### config.mk
export PLATFORM = ihp-sg13g2
export DESIGN_NAME = byte_serial_add_ctrl_flat
export DESIGN_NICKNAME = d
export VERILOG_FILES = /design/src/rtl/byte_serial_add_ctrl_if.sv /design/src/rtl/byte_serial_add_ctrl.sv /design/src/flat_wrapper.sv
export SDC_FILE = /design/constraint.sdc
export NUM_CORES = 1
export LEC_CHECK = 0
export ABC_AREA = 1
export CAP_MARGIN = 20
export CORE_MARGIN = 35
export CORE_UTILIZATION = 37
export DETAILED_ROUTE_END_ITERATION = 8
export DONT_BUFFER_PORTS = 1
export HOLD_SLACK_MARGIN = 0.15
export PLACE_DENSITY_LB_ADDON = 0.05
export SYNTH_ARGS = -nofsm -noshare
export SYNTH_HDL_FRONTEND = slang
export SYNTH_SLANG_ARGS = --single-unit
### constraint.sdc
create_clock -name clk -period 0.8 [get_ports clk]
set_input_delay 0.08 -clock clk [delete_from_list [all_inputs] [get_ports clk]]
set_output_delay 0.08 -clock clk [all_outputs]
set_load 0.05 [all_outputs]
### src/rtl/byte_serial_add_ctrl_if.sv
// byte_serial_add_ctrl_if
// Groups the signals of the byte-serial addition sequencer:
//   - command: start, cin, done, cout, overflow
//   - input stream: in_valid/in_ready with the a_byte/b_byte operand pair
//   - adder port: add_x/add_y/add_c0 out to the 8-bit adder, add_s/add_c8 back
//   - output stream: out_valid/out_ready with sum_byte and out_last
// Modports:
//   slave  - the sequencer itself
//   master - the surrounding logic (control, byte source, adder, byte sink)
interface byte_serial_add_ctrl_if;
    logic       start;
    logic       cin;
    logic       in_valid;
    logic       in_ready;
    logic [7:0] a_byte;
    logic [7:0] b_byte;
    logic [7:0] add_x;
    logic [7:0] add_y;
    logic       add_c0;
    logic [7:0] add_s;
    logic       add_c8;
    logic       out_valid;
    logic       out_ready;
    logic [7:0] sum_byte;
    logic       out_last;
    logic       done;
    logic       cout;
    logic       overflow;

    modport slave (
        input  start, cin, in_valid, a_byte, b_byte, add_s, add_c8, out_ready,
        output in_ready, add_x, add_y, add_c0, out_valid, sum_byte, out_last,
               done, cout, overflow
    );

    modport master (
        output start, cin, in_valid, a_byte, b_byte, add_s, add_c8, out_ready,
        input  in_ready, add_x, add_y, add_c0, out_valid, sum_byte, out_last,
               done, cout, overflow
    );
endinterface

### src/rtl/byte_serial_add_ctrl.sv
// byte_serial_add_ctrl
// Sequences an NBYTES-wide addition through an external 8-bit adder, one
// byte pair per accepted input beat, least-significant byte first. The
// carry is chained between bytes in carry_q. Result bytes leave through a
// single-entry valid/ready output register; after the last byte drains,
// done pulses once and cout (and overflow) hold until the next start.
//
// Parameters:
//   NBYTES - operand length in bytes (1..16)
// Ports:
//   clk   - rising-edge clock
//   rst_n - asynchronous active-low reset
//   bus   - byte_serial_add_ctrl_if.slave (command, streams, adder port)
// Build option:
//   SERIAL_ADD_OVF_EN - when defined, overflow reports signed overflow of
//                       the full-width sum; otherwise overflow is tied to 0.
module byte_serial_add_ctrl #(
    parameter int NBYTES = 4
) (
    input logic                   clk,
    input logic                   rst_n,
    byte_serial_add_ctrl_if.slave bus
);

    localparam int CNT_W = $clog2(NBYTES + 1);

    typedef enum logic [1:0] {
        IDLE  = 2'd0,
        RUN   = 2'd1,
        DRAIN = 2'd2
    } state_t;

    state_t           state_q;
    logic             carry_q;
    logic [CNT_W-1:0] cnt_q;
    logic [7:0]       sum_q;
    logic             out_valid_q;
    logic             out_last_q;
    logic             done_q;
    logic             cout_q;

    logic accept;
    logic out_hs;
    logic last_beat;

    // Adder sits directly in the input path; only the carry is registered.
    assign bus.add_x  = bus.a_byte;
    assign bus.add_y  = bus.b_byte;
    assign bus.add_c0 = carry_q;

    assign out_hs    = out_valid_q && bus.out_ready;
    // Accept a new pair whenever the output register is free or being
    // emptied this cycle, giving one byte per cycle at full throughput.
    assign bus.in_ready = (state_q == RUN) && (!out_valid_q || bus.out_ready);
    assign accept       = bus.in_valid && bus.in_ready;
    assign last_beat    = (cnt_q == CNT_W'(NBYTES - 1));

    assign bus.sum_byte  = sum_q;
    assign bus.out_valid = out_valid_q;
    assign bus.out_last  = out_last_q;
    assign bus.done      = done_q;
    assign bus.cout      = cout_q;

`ifdef SERIAL_ADD_OVF_EN
    logic ovf_q;
    assign bus.overflow = ovf_q;
`else
    assign bus.overflow = 1'b0;
`endif

    always_ff @(posedge clk or negedge rst_n) begin
        if (!rst_n) begin
            state_q     <= IDLE;
            carry_q     <= 1'b0;
            cnt_q       <= '0;
            sum_q       <= 8'h00;
            out_valid_q <= 1'b0;
            out_last_q  <= 1'b0;
            done_q      <= 1'b0;
            cout_q      <= 1'b0;
`ifdef SERIAL_ADD_OVF_EN
            ovf_q       <= 1'b0;
`endif
        end else begin
            done_q <= 1'b0;
            case (state_q)
                IDLE: begin
                    if (bus.start) begin
                        carry_q <= bus.cin;
                        cnt_q   <= '0;
                        cout_q  <= 1'b0;
`ifdef SERIAL_ADD_OVF_EN
                        ovf_q   <= 1'b0;
`endif
                        state_q <= RUN;
                    end
                end

                RUN: begin
                    if (accept) begin
                        // Reload wins over a simultaneous output handshake.
                        sum_q       <= bus.add_s;
                        carry_q     <= bus.add_c8;
                        out_valid_q <= 1'b1;
                        out_last_q  <= last_beat;
                        cnt_q       <= cnt_q + CNT_W'(1);
                        if (last_beat) begin
                            cout_q  <= bus.add_c8;
`ifdef SERIAL_ADD_OVF_EN
                            // Operands share a sign but the top result bit does not.
                            ovf_q   <= (bus.a_byte[7] == bus.b_byte[7]) &&
                                       (bus.add_s[7] != bus.a_byte[7]);
`endif
                            state_q <= DRAIN;
                        end
                    end else if (out_hs) begin
                        out_valid_q <= 1'b0;
                        out_last_q  <= 1'b0;
                    end
                end

                DRAIN: begin
                    if (out_hs) begin
                        out_valid_q <= 1'b0;
                        out_last_q  <= 1'b0;
                        done_q      <= 1'b1;
                        state_q     <= IDLE;
                    end
                end

                default: state_q <= IDLE;
            endcase
        end
    end

endmodule

### src/flat_wrapper.sv
// flat-port wrapper written by rule: the top's interface ports become plain ports
module byte_serial_add_ctrl_flat 
#(
    parameter int NBYTES = 4
)
  (clk, rst_n, bus_start, bus_cin, bus_in_valid, bus_a_byte, bus_b_byte, bus_add_s, bus_add_c8, bus_out_ready, bus_in_ready, bus_add_x, bus_add_y, bus_add_c0, bus_out_valid, bus_sum_byte, bus_out_last, bus_done, bus_cout, bus_overflow);
  byte_serial_add_ctrl_if bus_i ();
  input logic clk;
  input logic rst_n;
  input wire logic [$bits(bus_i.start)-1:0] bus_start;
  input wire logic [$bits(bus_i.cin)-1:0] bus_cin;
  input wire logic [$bits(bus_i.in_valid)-1:0] bus_in_valid;
  input wire logic [$bits(bus_i.a_byte)-1:0] bus_a_byte;
  input wire logic [$bits(bus_i.b_byte)-1:0] bus_b_byte;
  input wire logic [$bits(bus_i.add_s)-1:0] bus_add_s;
  input wire logic [$bits(bus_i.add_c8)-1:0] bus_add_c8;
  input wire logic [$bits(bus_i.out_ready)-1:0] bus_out_ready;
  output wire logic [$bits(bus_i.in_ready)-1:0] bus_in_ready;
  output wire logic [$bits(bus_i.add_x)-1:0] bus_add_x;
  output wire logic [$bits(bus_i.add_y)-1:0] bus_add_y;
  output wire logic [$bits(bus_i.add_c0)-1:0] bus_add_c0;
  output wire logic [$bits(bus_i.out_valid)-1:0] bus_out_valid;
  output wire logic [$bits(bus_i.sum_byte)-1:0] bus_sum_byte;
  output wire logic [$bits(bus_i.out_last)-1:0] bus_out_last;
  output wire logic [$bits(bus_i.done)-1:0] bus_done;
  output wire logic [$bits(bus_i.cout)-1:0] bus_cout;
  output wire logic [$bits(bus_i.overflow)-1:0] bus_overflow;
  assign bus_i.start = bus_start;
  assign bus_i.cin = bus_cin;
  assign bus_i.in_valid = bus_in_valid;
  assign bus_i.a_byte = bus_a_byte;
  assign bus_i.b_byte = bus_b_byte;
  assign bus_i.add_s = bus_add_s;
  assign bus_i.add_c8 = bus_add_c8;
  assign bus_i.out_ready = bus_out_ready;
  assign bus_in_ready = bus_i.in_ready;
  assign bus_add_x = bus_i.add_x;
  assign bus_add_y = bus_i.add_y;
  assign bus_add_c0 = bus_i.add_c0;
  assign bus_out_valid = bus_i.out_valid;
  assign bus_sum_byte = bus_i.sum_byte;
  assign bus_out_last = bus_i.out_last;
  assign bus_done = bus_i.done;
  assign bus_cout = bus_i.cout;
  assign bus_overflow = bus_i.overflow;
  byte_serial_add_ctrl #(.NBYTES(NBYTES)) u_core (.clk(clk), .rst_n(rst_n), .bus(bus_i));
endmodule
==> results of run 1 <==
-- final timing paths --
path	from	end	cells past startpoint
min in group asynchronous	rst_n	u_core.bus.sum_byte[4]	1
hold / removal	bus_in_valid	u_core.state_q[0]	5
setup / recovery	bus_out_ready	bus_in_ready	7
max in group asynchronous	rst_n	u_core.bus.add_c0	2
setup reg to reg	u_core.state_q[0]	u_core.cnt_q[0]	8
hold reg to reg	u_core.bus.cout	u_core.bus.cout	2
-- area by class of cell --
| type | instances | area (um2) |
|---|---|---|
| fill | 229 | 1810 |
| tie | 1 | 7.26 |
| clock inverter | 2 | 10.9 |
| clock buffer | 6 | 52.6 |
| sequential | 18 | 887 |
| timing repair buffer | 52 | 581 |
| inverter | 12 | 76.2 |
| multi-input combinational | 51 | 526 |
-- per-layer routing --
metal   up-vias  part of all wire (%)  track usage (%)
Metal3       10                    43             4.22
Metal2      325                    56             6.50
Metal4        0                  0.86           0.0496
Metal1      395                     -                -
Metal5        -                     0                0
-- power breakdown --
part / total (mW) / switching, mW / internal (mW)
Clock: 0.352 / 0.206 / 0.146
Sequential: 1.87 / 0.120 / 1.75
Combinational: 1.78 / 1.08 / 0.703
-- cells in the mapped netlist, drive strengths merged --
master | instances | area share, %
nor3 | 1 | 0.57
mux2 | 8 | 9.1
nor2 | 6 | 3.0
xor2 | 1 | 0.91
inv | 12 | 4.2
buf | 18 | 8.6
nand3 | 8 | 4.5
dfrbpq | 18 | 55
a21oi | 6 | 3.4
tielo | 1 | 0.45
o21ai | 2 | 1.1
nand2 | 19 | 8.9
-- registers in the layout, indices dropped and copies added (netlist names) --
register              cells
u_core.bus.sum_byte       8
u_core.cnt_q              3
u_core.state_q            2
u_core.bus.add_c0         1
u_core.bus.cout           1
u_core.bus.done           1
u_core.bus.out_last       1
u_core.bus.out_valid      1
-- cells by family (layout without fill, tap and decap cells) --
family,after synthesis,in the layout,share of synthesized area (%)
other,1,1,0.455
muxes,8,8,9.09
buffers and inverters,30,72,12.8
xor gates and xnor gates,1,1,0.909
and+or+nand+nor,34,34,16.9
DFF,18,18,55.2
AOI/OAI and AO/OA,8,8,4.55
-- worst max-delay path: stages --
cell	delay, ns
dlygate4sd3_1	0.37
inv_1	0.05
nand2_2	0.05
buf_1	0.08
inv_1	0.06
nor2_2	0.05
buf_8	0.09
-- metrics by stage --
step / setup TNS [ns] / util [%] / area [um2] / hold WS [ns]
after detailed placement: -0.0250 / 44.2 / 1750 / 0.160
after global placement: 0 / 44.2 / 1750 / 0.160
after global routing: -2.38 / 54.2 / 2140 / 0.160
after floorplan: -0.688 / - / 1620 / 0.177
final: -1.33 / 54.2 / 2140 / 0.157
after CTS: -2.73 / 53.2 / 2100 / 0.153
-- repair_timing --
item / in CTS / in global routing
hold endpoints to repair: 32 / 0
endpoints found under the setup margin: 15 / 18
gates resized for setup: 8 / 3
setup buffers: 4 / 3
hold buffers: 13 / 0
pin swaps: 2 / 2
==> run metrics, run 1 <==
Layout Cells excl Fill about 140; Reg clk slew, reported paths about 0.050 ns; Hold Fails Final Rpt 0; R2R Setup Slk -0.09 ns; Peak Freq ~1.1 GHz; Final ANT Viol Nets 0; H-Tree Depth 2; wl on Metal2 2030 um; # DRC 0; post-DP HPWL about 2700 um; via count between 700 and 800; min-delay worst type in2reg; RSZ-0062 raised after global routing true; Slew HR about nine tenths; initial antenna violation count 0; Pleak 127 nW; first-pass GRT wire length 5030 um; pre-CTS setup slack -0.0147 ns; Worst-Skew Late Latency about 0.19 ns; failing checks negative setup slack; Tmin final 0.913 ns; layout cell share with drive strength beyond 1 19.7%; pins over their slew limit 0; dpl cells 112; syn_area_per_cell about 16 um2; startpoint types input pin; CTS tree done; post-synth cell types 16; number of detailed-route iterations in the first pass 4; initial core utilization between 40% and 50%; setup ws final -0.113 ns; I/O pin total between 60 and 70; Rows 16; WL Metal3 approximately 1500 um; crit path max fanout 2; Area Overhead vs Synth 34.1%; DR WL/cell between 20 and 30 um; max-fanout violation count 0; total power between 4 and 5 mW; Global Route Usage Sum 2.63%; Max-Cap Viols 0; Vias/cell a little over 5; CTS root buffer buf_2; Final Cycle Share 114%; Mapped Cells 100; Port Buffers 0; vias in the first global route about 790; Crit. End Element output pin; largest net degree at the start of global routing 19; Antenna diodes 0; routed wl Metal4 approximately 31 um; outcome complete, but fails checks; core area just under 0.004 mm2; Setup Skew about 0.0062 ns; Synth Warn # 1; most frequent cells in the layout buf_1 (32), nand2_1 (16), dfrbpq_1 (15); Synth Register Bits 18; count of final setup violators 17; Slew @ Worst Pin between 0.2 and 0.3 ns; routability congestion estimate from global placement 0.485; Pwr Density 1870 mW/mm2; most common cell after layout, fill and taps aside buf_1; Clock Path Buffers 2; Tapcells 0; Die H roughly 140 um; die width 136 um; fin nets approximately 170; Iteration-0 DRC Markers 27; die area around 0.018 mm2; Sinks on Clock Net 18; Overflow after GRT 0; sequential element share of the synthesized area between 50% and 60%; Crit Path Class in2out; Synth Cell Area ~0.0016 mm2; CP arrival slightly above 0.8 ns; CTS Buf Count 5; Post-Route WL 3600 um; Synth Net Count 131; Worst EP required just over 0.7 ns; Peak supply drop ~15,000 uV
No activity file was read; power rests on OpenSTA's default activity.
==> run 2, diff against run 1 <==
Settings changed: CORE_UTILIZATION 37 to 40.
==> run 2 against run 1 <==
The flow still finishes with violations (negative setup slack). Non-clock buffer count unchanged. Global-route usage increased by 0.23 points. Total power rose by 4.3%. Via count grew 1.6%. Clock power is essentially flat. Flip-flop and latch count stayed put. Clock skew about the same. Sequential power hardly changed. Die area fell by 3.7%. Largest power group is now combinational cells.
==> run metrics, run 2 (synthesized netlist as in run 1, its figures left out) <==
outcome complete, but fails checks; failing checks negative setup slack; Cell Chain, Critical Path inv_2 -> nor2_2 -> nand3_1 -> buf_2 -> buf_8 -> mux2_1; vias in the first global route 772 (-1.7%); CP arrival 0.98 ns (+0.15 ns); number of detailed-route iterations in the first pass 4 (unchanged); Rows 15 (-1); most frequent cells in the layout buf_1 (31), dfrbpq_1 (16), nand2_1 (14); Final Cycle Share 113% (-1.3 points); CTS root buffer buf_2; Slew HR 90.6% (+0.94 points); crit path max fanout 4 (+2); Core Util, Final 61.4% (+7.2 points); die area 0.0177 mm2 (-3.7%); most common cell after layout, fill and taps aside buf_1; Layout Cells excl Fill 142 (unchanged); initial core utilization 44.8% (+4.3 points); initial antenna violation count 0 (unchanged); RSZ-0062 raised after global routing true; Tapcells 0 (unchanged); Slew @ Worst Pin 0.236 ns (-0.0235 ns); routability congestion estimate from global placement 0.494 (+2.0%); Die H 133 um (-1.8%); core area 0.00357 mm2 (-9.7%); critical path's slowest cell dfrbpq_2; Max-Cap Viols 0 (unchanged); Worst-Skew Late Latency 0.19 ns (about the same); post-DP HPWL 2720 um (+1.3%); Iteration-0 DRC Markers 23 (-15%); number of flip-flops in the largest register 8 (unchanged); DR WL/cell 26.7 um (+5.5%); largest net degree at the start of global routing 19 (unchanged); CTS tree done; Peak supply drop 10,200 uV (-30%); WHS 0.144 ns (-0.0134 ns); Placed Area 0.00170 mm2 (-2.5%); Crit Path Class reg2reg; Worst EP required 0.88 ns (+0.16 ns); I/O pin total 62 (unchanged); pins over their slew limit 0 (unchanged); Finished Cell Area 0.00219 mm2 (+2.3%); max-fanout violation count 0 (unchanged); Global Route Usage Sum 2.86% (+0.23 points); Vias/cell 5.23 (+1.6%); Clock Path Buffers 2 (unchanged); via count 742 (+1.6%); Sinks on Clock Net 18 (unchanged); H-Tree Depth 2 (unchanged); Tmin final 0.903 ns (-0.0105 ns); Overflow after GRT 0 (unchanged); Area Overhead vs Synth 37.2%; Peak Freq 1.11 GHz (+1.2%); setup ws final -0.103 ns (+0.0105 ns); Fin Setup TNS -1.34 ns (-0.00667 ns); Pleak 104 nW (-18%); first-pass GRT wire length 5290 um (+5.3%); startpoint types flip-flop; Setup Skew 0.00602 ns (-0.000160 ns); Hold Fails Final Rpt 0 (unchanged); dpl cells 108 (-3.6%); count of final setup violators 18 (+1); Port Buffers 0 (unchanged); die width 133 um (-1.8%); min-delay worst type in2reg; Post-Route WL 3800 um (+5.5%); Max stage delay on crit path 0.20 ns (-0.17 ns); Antenna diodes 0 (unchanged); R2R Setup Slk -0.10 ns (about the same); Pwr Density 1910 mW/mm2 (+2.0%); CTS Buf Count 5 (unchanged); Crit. End Element flip-flop; Reg clk slew, reported paths 0.06 ns (about the same); fin nets 172 (unchanged); layout cell share with drive strength beyond 1 21.8% (+2.1 points); Final ANT Viol Nets 0 (unchanged); # DRC 0 (unchanged)
run 2: timing repair:
| item | in CTS | in global routing |
|---|---|---|
| setup buffers | 3 | 7 |
| hold endpoints to repair | 32 | 2 |
| endpoints found under the setup margin | 17 | 27 |
| gates resized for setup | 9 | 11 |
| hold buffers | 12 | 1 |
| pin swaps | 2 | 5 |
run 2: layer usage:
layer / global-route usage (%) / routed length, um
Metal4: 0.151 / 40
Metal5: 0 / 0
Metal3: 4.52 / 1560
Metal2: 7.02 / 2200
run 2: final cells by class:
type | instances | area [um2]
clock buffer | 6 | 52.6
clock inverter | 2 | 10.9
fill | 185 | 1380
inverter | 12 | 83.5
multi-input combinational | 51 | 539
sequential | 18 | 885
tie | 1 | 7.26
timing repair buffer | 52 | 611
run 2: power breakdown:
part / switching (mW) / total (mW) / internal (mW)
logic: 1.15 / 1.96 / 0.811
clock network: 0.205 / 0.351 / 0.146
registers: 0.119 / 1.86 / 1.74
total: 1.47 / 4.17 / 2.70
run 2: stage by stage:
step | total power [mW] | setup WS [ns]
final | 4.17 | -0.103
after global routing | 4.39 | -0.160
after CTS | 3.95 | -0.104
after detailed placement | 3.44 | -0.0697
after global placement | 3.42 | -0.0418
after floorplan | 3.03 | -0.0722
run 2: path summary, 6_finish.rpt:
kind	from	endpoint	cells past startpoint
hold / removal	bus_out_ready	u_core.bus.out_valid	4
setup reg to reg	u_core.state_q[0]	u_core.bus.sum_byte[1]	6
min in group asynchronous	rst_n	u_core.bus.sum_byte[7]	2
max in group asynchronous	rst_n	u_core.bus.sum_byte[2]	3
hold reg to reg	u_core.bus.cout	u_core.bus.cout	2
setup / recovery	u_core.state_q[0]	u_core.bus.sum_byte[1]	6
run 2: critical path: cells and delay by family, from the launching register on:
kind | cells | cell delay (ns)
buf+inv | 3 | 0.25
simple gates | 2 | 0.20
flops | 1 | 0.20
mux | 1 | 0.13
